Note: the PDK is modified. The flow below ran on IHP SG13G2 with a modified .lib file, in which the cells' delays, pin capacitances and power were randomly rescaled. The results are therefore not those of the original IHP SG13G2. The other PDK files (.lef, .gds, wire RC) are unchanged.

File: config.mk
export PLATFORM = ihp-sg13g2
export DESIGN_NAME = alu_share_ctrl
export DESIGN_NICKNAME = d
export VERILOG_FILES = /design/src/rtl/alu_share_ctrl.sv
export SDC_FILE = /design/constraint.sdc
export NUM_CORES = 1
export LEC_CHECK = 0
export BUFFER_PORTS_ARGS = -buffer_cell sg13g2_buf_2
export CAP_MARGIN = 10
export CORE_MARGIN = 24
export CORE_UTILIZATION = 55
export CTS_BUF_LIST = sg13g2_buf_2
export DETAILED_ROUTE_END_ITERATION = 6
export LIB_FILES = /design/modified/sg13g2_stdcell_typ_1p20V_25C.lib
export PLACE_DENSITY_LB_ADDON = 0.08
export SLEW_MARGIN = 20
export SYNTH_ARGS = -nofsm -noshare
export SYNTH_HDL_FRONTEND = slang
export SYNTH_SLANG_ARGS = --single-unit
File: constraint.sdc
create_clock -name clk -period 2.5 [get_ports clk]
set_input_delay 0.5 -clock clk [delete_from_list [all_inputs] [get_ports clk]]
set_output_delay 0.5 -clock clk [all_outputs]
set_load 0.02 [all_outputs]
File: src/rtl/alu_share_ctrl.sv
//-----------------------------------------------------------------------------
// alu_share_ctrl
//   Two-requester round-robin arbiter and sequencer for a shared 4-bit ALU.
//   Accepts one operation at a time, holds the ALU inputs for SETTLE cycles,
//   captures the result and returns it through a held response handshake.
//
// Ports
//   clk, reset                 clock, asynchronous active-high reset
//   req_valid[1:0]             per-requester request
//   req_op0/1, req_a0/1, req_b0/1  select and operands from requester 0/1
//   req_ready[1:0]             one-hot accept (combinational, IDLE only)
//   rsp_valid[1:0]             one-hot response valid to the owner
//   rsp_ready[1:0]             per-requester response accept
//   rsp_y, rsp_z               captured ALU result / flag
//   alu_a, alu_b, alu_c1, alu_c0   registered ALU inputs
//   alu_y, alu_z               ALU result / flag
//   busy                       high while an operation is in flight
//
// Revision: 1.0 initial release
//-----------------------------------------------------------------------------
`default_nettype none

module alu_share_ctrl #(
  parameter int SETTLE = 1
) (
  input  logic       clk,
  input  logic       reset,
  input  logic [1:0] req_valid,
  input  logic [1:0] req_op0,
  input  logic [1:0] req_op1,
  input  logic [3:0] req_a0,
  input  logic [3:0] req_a1,
  input  logic [3:0] req_b0,
  input  logic [3:0] req_b1,
  output logic [1:0] req_ready,
  output logic [1:0] rsp_valid,
  input  logic [1:0] rsp_ready,
  output logic [3:0] rsp_y,
  output logic       rsp_z,
  output logic [3:0] alu_a,
  output logic [3:0] alu_b,
  output logic       alu_c1,
  output logic       alu_c0,
  input  logic [3:0] alu_y,
  input  logic       alu_z,
  output logic       busy
);

  localparam logic [3:0] SETTLE_CNT = 4'(SETTLE);

  typedef enum logic [1:0] {
    S_IDLE  = 2'd0,
    S_ISSUE = 2'd1,
    S_RESP  = 2'd2
  } state_t;

  state_t     state_q;
  logic       owner_q;
  logic       ptr_q;
  logic [3:0] cnt_q;
  logic [3:0] a_q;
  logic [3:0] b_q;
  logic [1:0] op_q;
  logic [3:0] y_q;
  logic       z_q;
  logic [1:0] rsp_valid_q;
  logic       busy_q;

  // Arbitration: a lone requester wins; on contention the pointer decides.
  logic       win_d;
  logic [1:0] gnt_d;

  always_comb begin
    win_d = (req_valid == 2'b10) || ((req_valid == 2'b11) && ptr_q);
    gnt_d = 2'b00;
    if (req_valid != 2'b00) begin
      gnt_d = win_d ? 2'b10 : 2'b01;
    end
  end

  assign req_ready = (state_q == S_IDLE) ? gnt_d : 2'b00;

  always_ff @(posedge clk or posedge reset) begin
    if (reset) begin
      state_q     <= S_IDLE;
      owner_q     <= 1'b0;
      ptr_q       <= 1'b0;
      cnt_q       <= 4'd0;
      a_q         <= 4'd0;
      b_q         <= 4'd0;
      op_q        <= 2'b00;
      y_q         <= 4'd0;
      z_q         <= 1'b0;
      rsp_valid_q <= 2'b00;
      busy_q      <= 1'b0;
    end else begin
      unique case (state_q)
        S_IDLE: begin
          if (req_valid != 2'b00) begin
            a_q     <= win_d ? req_a1 : req_a0;
            b_q     <= win_d ? req_b1 : req_b0;
            op_q    <= win_d ? req_op1 : req_op0;
            owner_q <= win_d;
            ptr_q   <= ~win_d;
            cnt_q   <= SETTLE_CNT;
            busy_q  <= 1'b1;
            state_q <= S_ISSUE;
          end
        end
        S_ISSUE: begin
          cnt_q <= cnt_q - 4'd1;
          // Last settle edge: the ALU has had SETTLE cycles on stable inputs.
          if (cnt_q == 4'd1) begin
            y_q         <= alu_y;
            z_q         <= alu_z;
            rsp_valid_q <= owner_q ? 2'b10 : 2'b01;
            state_q     <= S_RESP;
          end
        end
        S_RESP: begin
          // Only the owner's ready completes the response.
          if (rsp_ready[owner_q]) begin
            rsp_valid_q <= 2'b00;
            busy_q      <= 1'b0;
            state_q     <= S_IDLE;
          end
        end
        default: begin
          state_q <= S_IDLE;
        end
      endcase
    end
  end

  assign rsp_valid = rsp_valid_q;
  assign rsp_y     = y_q;
  assign rsp_z     = z_q;
  assign alu_a     = a_q;
  assign alu_b     = b_q;
  assign alu_c1    = op_q[1];
  assign alu_c0    = op_q[0];
  assign busy      = busy_q;

endmodule

`default_nettype wire
File: ihp-sg13g2_excerpts/config.mk
# From ihp-sg13g2/config.mk (excerpt)
# The design's config.mk overrides what is set with ?=.
export DONT_USE_CELLS += \
sg13g2_lgcp_1 \
sg13g2_sighold \
sg13g2_slgcp_1 \
sg13g2_dfrbp_2
export CORE_MARGIN ?= 17.5
export PLACE_DENSITY ?= 0.65
export MIN_ROUTING_LAYER    ?= Metal2
export MAX_ROUTING_LAYER    ?= Metal5
File: ihp-sg13g2_excerpts/tech.lef
# From ihp-sg13g2/lef/sg13g2_tech.lef (excerpt)
LAYER Metal2
  TYPE ROUTING ;
  DIRECTION VERTICAL ;
  PITCH 0.48 ;
  WIDTH 0.20 ;
END Metal2
LAYER Metal3
  TYPE ROUTING ;
  DIRECTION HORIZONTAL ;
  PITCH 0.42 ;
  WIDTH 0.20 ;
END Metal3
LAYER Metal4
  TYPE ROUTING ;
  DIRECTION VERTICAL ;
  PITCH 0.48 ;
  WIDTH 0.20 ;
END Metal4
LAYER Metal5
  TYPE ROUTING ;
  DIRECTION HORIZONTAL ;
  PITCH 0.42 ;
  WIDTH 0.20 ;
END Metal5
# From ihp-sg13g2/lef/sg13g2_stdcell.lef (excerpt)
SITE CoreSite
  CLASS CORE ;
  SIZE 0.48 BY 3.78 ;
END CoreSite
File: ihp-sg13g2_excerpts/setRC.tcl
# From ihp-sg13g2/setRC.tcl (excerpt)
# kohm/um and pF/um, for estimates until the routed wires are extracted.
set_layer_rc -layer Metal2 -resistance 2.53519E-03 -capacitance 1.69121E-04
set_layer_rc -layer Metal3 -resistance 1.54329E-03 -capacitance 1.82832E-04
set_layer_rc -layer Metal4 -resistance 6.31424E-04 -capacitance 1.66454E-04
set_layer_rc -layer Metal5 -resistance 6.84051E-04 -capacitance 8.57431E-05
set_wire_rc -signal -resistance 2.07259E-03 -capacitance 1.73072E-04
set_wire_rc -clock -resistance 2.48603E-03 -capacitance 1.44812E-04
File: ihp-sg13g2_excerpts/modified/cells.lib
/* modified .lib (not the original values) */
/* Excerpt of the modified library that the flow read. It holds, for a selection of cell families,
   the type with the most instances after synthesis. It also covers part of the worst setup path
   after layout. Delay tables are given for some arcs of that path, cut to the rows and columns near
   its slews and loads. Further tables are examples, with their first few index points only. Other
   cells, attributes and tables are omitted. */
/* /design/modified/sg13g2_stdcell_typ_1p20V_25C.lib (modified) */
library (sg13g2_stdcell_typ_1p20V_25C) {
  delay_model : table_lookup;
  capacitive_load_unit (1,pf);
  leakage_power_unit : "1pW";
  time_unit : "1ns";
  voltage_unit : "1V";
  nom_voltage : 1.2;
  power_lut_template (POWER_7x7ds1) {
    variable_1 : input_transition_time;
    variable_2 : total_output_net_capacitance;
  }
  lu_table_template (TIMING_DELAY_7x7ds1) {
    variable_1 : input_net_transition;
    variable_2 : total_output_net_capacitance;
  }
  power_lut_template (passive_POWER_7x1ds1) {
    variable_1 : input_transition_time;
  }
  cell (sg13g2_a21o_1) {
    area : 12.7008;
    cell_leakage_power : 201.036;
    pin (X) {
      direction : "output";
      function : "((A1*A2)+B1)";
      timing () {
        related_pin : "A1";
        timing_sense : positive_unate;
        timing_type : combinational;
        cell_rise (TIMING_DELAY_7x7ds1) {
          index_1 ("0.0186, 0.0966, 0.174");
          index_2 ("0.001, 0.0234, 0.039");
          values ( \
            "0.0953071, 0.178723, 0.230658", \
            "0.137639, 0.221202, 0.273112", \
            "0.167639, 0.252527, 0.304478" \
          );
        }
      }
    }
    pin (A1) {
      direction : "input";
      capacitance : 0.00244582;
    }
    pin (A2) {
      direction : "input";
      capacitance : 0.00252661;
    }
    pin (B1) {
      direction : "input";
      capacitance : 0.00236847;
    }
  }
  cell (sg13g2_and3_1) {
    area : 12.7008;
    cell_leakage_power : 369.588;
    pin (X) {
      direction : "output";
      function : "(A*B*C)";
      timing () {
        related_pin : "B";
        timing_sense : positive_unate;
        timing_type : combinational;
        cell_rise (TIMING_DELAY_7x7ds1) {
          index_1 ("0.0186, 0.0966, 0.174");
          index_2 ("0.001, 0.0234, 0.039");
          values ( \
            "0.105051, 0.185046, 0.231798", \
            "0.137568, 0.218327, 0.265118", \
            "0.161709, 0.244234, 0.291129" \
          );
        }
      }
    }
    pin (A) {
      direction : "input";
      capacitance : 0.00248501;
    }
    pin (B) {
      direction : "input";
      capacitance : 0.00246412;
    }
    pin (C) {
      direction : "input";
      capacitance : 0.00247203;
    }
  }
  cell (sg13g2_buf_1) {
    area : 7.2576;
    cell_leakage_power : 186.436;
    pin (X) {
      direction : "output";
      function : "A";
      timing () {
        related_pin : "A";
        timing_sense : positive_unate;
        timing_type : combinational;
        cell_rise (TIMING_DELAY_7x7ds1) {
          index_1 ("0.0186, 0.0966");
          index_2 ("0.0234, 0.039");
          values ( \
            "0.159135, 0.21927", \
            "0.205935, 0.266167" \
          );
        }
      }
    }
    pin (A) {
      direction : "input";
      capacitance : 0.00212759;
    }
  }
  cell (sg13g2_buf_2) {
    area : 9.072;
    pin (X) {
      direction : "output";
      function : "A";
      timing () {
        related_pin : "A";
        timing_sense : positive_unate;
        timing_type : combinational;
        cell_rise (TIMING_DELAY_7x7ds1) {
          index_1 ("0.0186, 0.0966, 0.174");
          index_2 ("0.001, 0.0468");
          values ( \
            "0.0773743, 0.174159", \
            "0.129042, 0.227318", \
            "0.162472, 0.262792" \
          );
        }
      }
    }
    pin (A) {
      direction : "input";
      capacitance : 0.0024621;
    }
  }
  cell (sg13g2_dfrbpq_1) {
    area : 48.9888;
    cell_leakage_power : 730.038;
    pin (Q) {
      direction : "output";
      function : "IQ";
      timing () {
        related_pin : "CLK";
        timing_sense : non_unate;
        timing_type : rising_edge;
        cell_fall (TIMING_DELAY_7x7ds1) {
          index_1 ("0.0966, 0.174");
          index_2 ("0.0234, 0.039");
          values ( \
            "0.320909, 0.366084", \
            "0.353739, 0.398865" \
          );
        }
      }
    }
    pin (CLK) {
      direction : "input";
      capacitance : 0.00282507;
      internal_power () {
        rise_power (passive_POWER_7x1ds1) {
          index_1 ("0.0186, 0.0966, 0.174");
          values ( \
            "0.0132562, 0.0127926, 0.0128243" \
          );
        }
      }
    }
    pin (D) {
      direction : "input";
      capacitance : 0.00144801;
    }
    pin (RESET_B) {
      direction : "input";
      capacitance : 0.00518839;
    }
    ff (IQ,IQN) {
      clear : "RESET_B'";
      clocked_on : "CLK";
      next_state : "D";
    }
  }
  cell (sg13g2_inv_1) {
    area : 5.4432;
    cell_leakage_power : 122.856;
    pin (Y) {
      direction : "output";
      function : "!(A)";
      timing () {
        related_pin : "A";
        timing_sense : negative_unate;
        timing_type : combinational;
        cell_rise (TIMING_DELAY_7x7ds1) {
          index_1 ("0.0186, 0.0966, 0.174");
          index_2 ("0.001, 0.0234, 0.039");
          values ( \
            "0.0226212, 0.0933866, 0.140951", \
            "0.0438167, 0.140117, 0.189576", \
            "0.0544052, 0.177133, 0.232361" \
          );
        }
      }
    }
    pin (A) {
      direction : "input";
      capacitance : 0.00200722;
    }
  }
  cell (sg13g2_mux2_1) {
    area : 18.144;
    cell_leakage_power : 413.85;
    pin (X) {
      direction : "output";
      function : "(!S*A0)+(S*A1)";
      timing () {
        related_pin : "A0";
        timing_sense : positive_unate;
        timing_type : combinational;
        cell_rise (TIMING_DELAY_7x7ds1) {
          index_1 ("0.0186, 0.0966, 0.174");
          index_2 ("0.001, 0.0234, 0.039");
          values ( \
            "0.0629876, 0.119291, 0.154682", \
            "0.0913016, 0.14787, 0.183338", \
            "0.110569, 0.16785, 0.203431" \
          );
        }
      }
      internal_power () {
        related_pin : "S";
        rise_power (POWER_7x7ds1) {
          index_1 ("0.0186, 0.0966, 0.174");
          index_2 ("0.001, 0.0234, 0.039");
          values ( \
            "0.0147044, 0.0153209, 0.0153655", \
            "0.0145564, 0.0151417, 0.0152363", \
            "0.0145059, 0.0149765, 0.0150763" \
          );
        }
      }
    }
    pin (A0) {
      direction : "input";
      capacitance : 0.00261372;
    }
    pin (A1) {
      direction : "input";
      capacitance : 0.00271153;
    }
    pin (S) {
      direction : "input";
      capacitance : 0.00474729;
    }
  }
  cell (sg13g2_nand4_1) {
    area : 10.8864;
    cell_leakage_power : 138.273;
    pin (Y) {
      direction : "output";
      function : "!(A*B*C*D)";
      timing () {
        related_pin : "A";
        timing_sense : negative_unate;
        timing_type : combinational;
        cell_rise (TIMING_DELAY_7x7ds1) {
          index_1 ("0.0186, 0.0966");
          index_2 ("0.001, 0.0234");
          values ( \
            "0.0239839, 0.0798621", \
            "0.0462223, 0.117918" \
          );
        }
      }
      internal_power () {
        related_pin : "D";
        rise_power (POWER_7x7ds1) {
          index_1 ("0.0186, 0.0966, 0.174");
          index_2 ("0.001, 0.0234");
          values ( \
            "0.00311181, 0.00306183", \
            "0.00284223, 0.00295091", \
            "0.0028724, 0.0028767" \
          );
        }
      }
    }
    pin (A) {
      direction : "input";
      capacitance : 0.00198101;
    }
    pin (B) {
      direction : "input";
      capacitance : 0.00207713;
    }
    pin (C) {
      direction : "input";
      capacitance : 0.00209006;
    }
    pin (D) {
      direction : "input";
      capacitance : 0.00206954;
    }
  }
  cell (sg13g2_nor2_2) {
    area : 10.8864;
    pin (Y) {
      direction : "output";
      function : "!(A+B)";
      timing () {
        related_pin : "B";
        timing_sense : negative_unate;
        timing_type : combinational;
        cell_rise (TIMING_DELAY_7x7ds1) {
          index_1 ("0.0966, 0.174");
          index_2 ("0.001, 0.0234, 0.039");
          values ( \
            "0.0572592, 0.147899, 0.199717", \
            "0.0689821, 0.17939, 0.235792" \
          );
        }
      }
    }
    pin (A) {
      direction : "input";
      capacitance : 0.00499086;
    }
    pin (B) {
      direction : "input";
      capacitance : 0.00481972;
    }
  }
  cell (sg13g2_nor3_1) {
    area : 9.072;
    cell_leakage_power : 248.17;
    pin (Y) {
      direction : "output";
      function : "!(A+B+C)";
    }
    pin (A) {
      direction : "input";
      capacitance : 0.00258944;
    }
    pin (B) {
      direction : "input";
      capacitance : 0.00259914;
    }
    pin (C) {
      direction : "input";
      capacitance : 0.00249293;
    }
  }
  cell (sg13g2_o21ai_1) {
    area : 9.072;
    cell_leakage_power : 295.071;
    pin (Y) {
      direction : "output";
      function : "!((A1+A2)*B1)";
      timing () {
        related_pin : "A1";
        timing_sense : negative_unate;
        timing_type : combinational;
        cell_rise (TIMING_DELAY_7x7ds1) {
          index_1 ("0.0186, 0.0966");
          index_2 ("0.001, 0.0234, 0.039");
          values ( \
            "0.0995938, 0.333204, 0.493166", \
            "0.142069, 0.381488, 0.541871" \
          );
        }
      }
    }
    pin (A1) {
      direction : "input";
      capacitance : 0.00293325;
    }
    pin (A2) {
      direction : "input";
      capacitance : 0.00290632;
    }
    pin (B1) {
      direction : "input";
      capacitance : 0.00279238;
    }
  }
  cell (sg13g2_or2_1) {
    area : 9.072;
    cell_leakage_power : 237.833;
    pin (X) {
      direction : "output";
      function : "(A+B)";
      timing () {
        related_pin : "A";
        timing_sense : positive_unate;
        timing_type : combinational;
        cell_rise (TIMING_DELAY_7x7ds1) {
          index_1 ("0.0186, 0.0966, 0.174");
          index_2 ("0.001, 0.0234");
          values ( \
            "0.05073, 0.110107", \
            "0.0841774, 0.144025", \
            "0.105747, 0.166378" \
          );
        }
      }
    }
    pin (A) {
      direction : "input";
      capacitance : 0.00254281;
    }
    pin (B) {
      direction : "input";
      capacitance : 0.00236603;
    }
  }
}
Results with the modified .lib:
# After elaboration in Yosys (flattened, before gate mapping)
# Cells that the tools add are included.
# W data, S select, Z words.
# classes
reduce_logical	13
n_addsub	1
n_lt_le_gt_ge	1
mul	0
eq_ne	8
bitwise	1
shifts	0
mux	20
div	0
# op_table
cell	n
$mux W2	9
$mux W4	3
$reduce_and A3 Y1	3
$pmux W4 S2	1
$reduce_bool A2 Y1	4
$eq A2 B2 Y1 const B	3
$pmux W2 S3	1
$reduce_and A2 Y1	3
$eq A4 B1 Y1 const B	1
$mux W1	4
$ne A2 B2 Y1 const B	2
$pmux W2 S2	1
$sub A4 B1 Y4 const B	1
$eq A2 B1 Y1 const B	1
$logic_not A2 Y1	1
$lt A1 B2 Y1 const B	1
$ne A2 B1 Y1 const B	1
$pmux W1 S2	1
$logic_and A1 B1 Y1	1
$logic_or A1 B1 Y1	1
$not A1 Y1	1
# word_totals
output_inout_bits	20
word_cells	55
mem_count	0
mem_bits_ro	0
ff_bits	26
ramBits	0
inputBits	31
latchBits	0

# Longest topological paths before layout
# depth
depth_word	6
ltp_mapped	4
mapped_depth_nobuf	3

# Worst setup path after synthesis
# OpenSTA, ideal clock, no wires.
# synth_timing
path_kind	input to output
startpoint	input port req_valid[1]
endpoint	output port req_ready[0]
path_slack_ns	1.284
n_path_buf	0
cell_stages	2
arrival_time_ns	0.716
path_cell_list	nand2_1 -> and3_1
# synth_between
elab_chain_len	6
elab_cells_between_ends	8
cone_classes	eq/ne: 2; mux: 3; reduce/logical: 3
# synth_lines
element	line	source
start, declared	28	input logic [1:0] req_valid,
$eq A2 B2 Y1	74	win_d = (req_valid == 2'b10) || ((req_valid == 2'b11) && ptr_q);
$logic_and A1 B1 Y1	74	
$logic_or A1 B1 Y1	74	
$mux W2	77	gnt_d = win_d ? 2'b10 : 2'b01;
$mux W2 *	76	if (req_valid != 2'b00) begin
$mux W2 *	81	assign req_ready = (state_q == S_IDLE) ? gnt_d : 2'b00;
end, declared	35	output logic [1:0] req_ready,
# Mark *: on every way between the ends. The rest lies on a longest branch, timed or not.

# Final worst setup path
# layout_timing
startpoint	register state_q[1]
endpoint	output port req_ready[1]
# layout_between
elab_chain_len	2
# layout_lines
element	line	source
start, declared	57	state_t state_q;
start signal, assigned	85	state_q <= S_IDLE;
start signal, assigned	107	state_q <= S_ISSUE;
start signal, assigned	117	state_q <= S_RESP;
$logic_not A2 Y1	81	
$mux W2	81	
# Every way passes these cells.

# Use of the excerpt's cells after synthesis
# synth_cells_by_type
cell	n	total_area_um2
dfrbpq_1	26	1273.7
nand4_1	21	228.6
o21ai_1	16	145.2
mux2_1	9	163.3
inv_1	8	43.5
buf_1	7	50.8
a21o_1	3	38.1
and3_1	2	25.4
nor3_1	2	18.1
or2_1	2	18.1
nor2_2	1	10.9
buf_2	1	9.1
types not in the excerpt (13)	27	259.4
total	125	2284.3

# Worst setup path after layout, arc by arc
# With extracted wires. A load is pins plus wire; the timer also models wire resistance, so a delay can differ from the table's value at that load.
# layout_launch
path_kind	register to output
launch_clk_at_ns	0.2904
# layout_arcs
cell	arc	edges	wire_delay_in_ns	input_transition_ns	load_pF	cell_delay_ns	out_arrival_ns
dfrbpq_1	CLK to Q	rise to fall	0.0000	0.1008	0.0279	0.3354	0.6258
nor2_2	B to Y	fall to rise	0.0006	0.1187	0.0123	0.1090	0.7354
buf_1	A to X	rise to rise	0.0001	0.0898	0.0285	0.2215	0.9570
and3_1	B to X	rise to rise	0.0001	0.1688	0.0100	0.1930	1.1501
buf_2	A to X	rise to rise	0.0002	0.0626	0.0225	0.1521	1.3023
# layout_path_end
arrival_time_ns	1.3026
required_time_ns	2.0000
path_slack_ns	0.6974

Results with the modified .lib:
==> flow_summary_export.csv <==
group,metric,value,unit
outcome,run_status,"complete, no violations",
sta,rsz0062_at_grt,"false",
logic_synthesis,synth.area.top_cells,"dfrbpq_1 (56%), nand4_1 (10%), mux2_1 (7.1%)",
grt,grt_max_degree,9,
clock_network,htree_num_levels,2,
placed_design,postPlaceCellArea,2770,sq um
cells_and_area,design_area,2830,sq um
logic_synthesis,synth_top_area_share,0.558,
route,drtAntennaViolNets,0,
die,die_w,112,um
sta,drv_fanout,0,
sta,fin_skew,0.0142,ns
sta,slew_violations,0,
logic_synthesis,syn_avg_cell_area,18.3,sq um
setup_path,crit_path_max_fanout,8,
grt,grt_overflow,0,
clock_network,clock_path_buffers,2,
power,p_per_area,667,nW/um^2
power,p_total,0.00189,W
clock_network,cts_root_buf,"buf_2",
logic_synthesis,synth_top_area_cell,"dfrbpq_1",
cells_and_area,final_common_cell,"buf_2",
die,rows,16,
grt,track_usage,0.0586,
grt,antenna_found_initial,0,
route,firstDrtPassIters,4,
logic_synthesis,ys_ff_latch,26,
setup_path,cp_cell_sequence,"nor2_2 > buf_1 > and3_1 > buf_2",
power,ir_drop,4.10,mV
sta,timing.hold.ws,0.383,ns
sta,max_slew_margin,0.803,
cells_and_area,antenna_cells,0,
logic_synthesis,yosysSeqAreaShare,0.558,
clock_network,cts_setup_buffers,0,
power,p_leak,164,nW
setup_path,crit_type,"flop to output pin",
placed_design,dp_hpwl,4360,um
route,drc,0,
run,cap_violations,0,
logic_synthesis,postSynthCellCount,125,
grt,grt_pass1_vias,1205,
setup_path,critPathLaunch,"state_q[1]$_DFFE_PP0P_",
route,wl_metal3,2330,um
sta,max_slew.worst_pin.slew,0.493,ns
route,metal4WireLength,93,um
die,io_pins,51,
die,chipHeight,112,um
sta,setup_viol,0,
setup_path,end_kind,"output pin",
route,dr.first_iter.drc_count,105,
route,wl_per_cell,28.1,um
grt,grt_pass1_wl,7920,um
placed_design,routabilityCongestion,0.535,
die,die_area,12600,sq um
route,metal2_length,2820,um
setup_path,crit_path_top_delay_cell,"dfrbpq_1",
cells_and_area,final_nets,218,
die,initial_utilization,0.587,
clock_network,cts_tree,"done",
clock_network,clk_pin_slew,0.10,ns
cells_and_area,drive_gt1_frac,0.316,
clock_network,numCtsBuffers,5,
route,vias_per_cell,6.25,
clock_network,cts_sinks,26,
cells_and_area,layout_common_cells,"buf_2 (57), dfrbpq_1 (26), nand4_1 (21)",
min_path,hold_path.class,"flop to flop",
min_path,min-delay-start,"rsp_y[0]$_DFFE_PP0P_",
placed_design,portBuffers,50,
route,drt-total-wl,5250,um
setup_path,r2r-start,"state_q[1]$_DFFE_PP0P_",
sta,fin_tns_setup,0,ns
logic_synthesis,synth_nets,156,
logic_synthesis,synthesis.area,2280,sq um
sta,hold_viol,0,
logic_synthesis,yosysWarnings,1,
clock_network,post_cts_resized,0,
setup_path,start_kind,"flop",
die,core_area,3890,sq um
sta,period_share,0.721,
die,nWellTaps,0,
sta,timing.final.crit_period,1.80,ns
logic_synthesis,yosys.cell_types.count,25,
clock_network,cts_hold_buf,0,
setup_path,cp.required,2.00,ns
setup_path,crit_arrival,1.30,ns
clock_network,clk_latency,0.30,ns
route,vias,1169,
setup_path,slowest_delay,0.34,ns
cells_and_area,area_growth,23.8,%
sta,fmax,555,MHz
-- cells by family after synthesis --
family | count (synthesis) | synth area share
flip-flops | 26 | 0.558
AO/OA/AOI/OAI | 23 | 0.0969
AND/OR/NAND/NOR | 50 | 0.222
buffers and inverters | 17 | 0.0516
multiplexers | 9 | 0.0715
-- routing by layer --
layer,global-route usage,up-vias,part of all wire
Metal1,-,605,-
Metal2,0.153,536,0.54
Metal3,0.0887,28,0.44
Metal4,0,0,0.018
Metal5,0,-,0
-- stage by stage --
| stage | cells | setup slack [ns] | util |
|---|---|---|---|
| floorplan | 125 | 1.20 | - |
| CTS | 187 | 0.690 | 0.727 |
| global route | 187 | 0.568 | 0.727 |
| finish | 187 | 0.697 | 0.727 |
| global placement | 180 | 1.01 | 0.711 |
| detailed placement | 180 | 0.929 | 0.711 |
-- final timing paths --
check / to / slack [ns] / cells after the start
setup / recovery: req_ready[1] / 0.70 / 4
hold / removal: rsp_y[0]$_DFFE_PP0P_ / 0.38 / 1
hold reg to reg: rsp_y[0]$_DFFE_PP0P_ / 0.38 / 1
setup reg to reg: alu_b[1]$_DFFE_PP0P_ / 1.11 / 6
min in group asynchronous: rsp_valid[1]$_DFFE_PP0P_ / 0.59 / 2
max in group asynchronous: owner_q$_DFFE_PP0P_ / 1.50 / 3
-- flip-flops by register name, indices dropped and copies added, names as in the netlist --
signal,count
busy,1
alu_b,4
cnt_q,4
ptr_q,1
rsp_valid,2
rsp_y,4
state_q,2
alu_a,4
rsp_z,1
owner_q,1
op_q,2
-- worst max-delay path, delay by kind of cell, from the launching register on --
kind,cells,cell delay [ns]
DFF,1,0.34
buffers and inverters,2,0.37
and+or+nand+nor,2,0.30
-- synth_stat cells --
library cell / number
dfrbpq_1: 26
inv_1: 8
buf_4: 1
nand3_1: 10
mux2_1: 9
nor3_1: 2
or2_1: 2
a21oi_1: 3
nand2_1: 2
a22oi_1: 1
nor4_1: 1
nand4_1: 21
nor2_1: 2
buf_1: 7
nor2b_1: 1
and2_1: 1
or4_1: 1
and3_1: 2
buf_2: 1
or3_1: 1
nand2b_1: 2
a21o_1: 3
nor2b_2: 1
nor2_2: 1
o21ai_1: 16
-- layout make-up --
| class | count | area, sq um |
|---|---|---|
| Inverter | 8 | 43.5 |
| Clock buffer | 7 | 63.5 |
| Timing Repair Buffer | 64 | 555 |
| Fill cell | 186 | 1060 |
| Multi-Input combinational cell | 82 | 893 |
| Sequential cell | 26 | 1270 |
-- report_power, final --
group / switching, W / internal [W]
Clock: 0.0000857 / 0.0000605
Combinational: 0.000318 / 0.000347
Sequential: 0.0000797 / 0.000997
Total: 0.000483 / 0.00140
No activity file was read; power rests on OpenSTA's default activity.
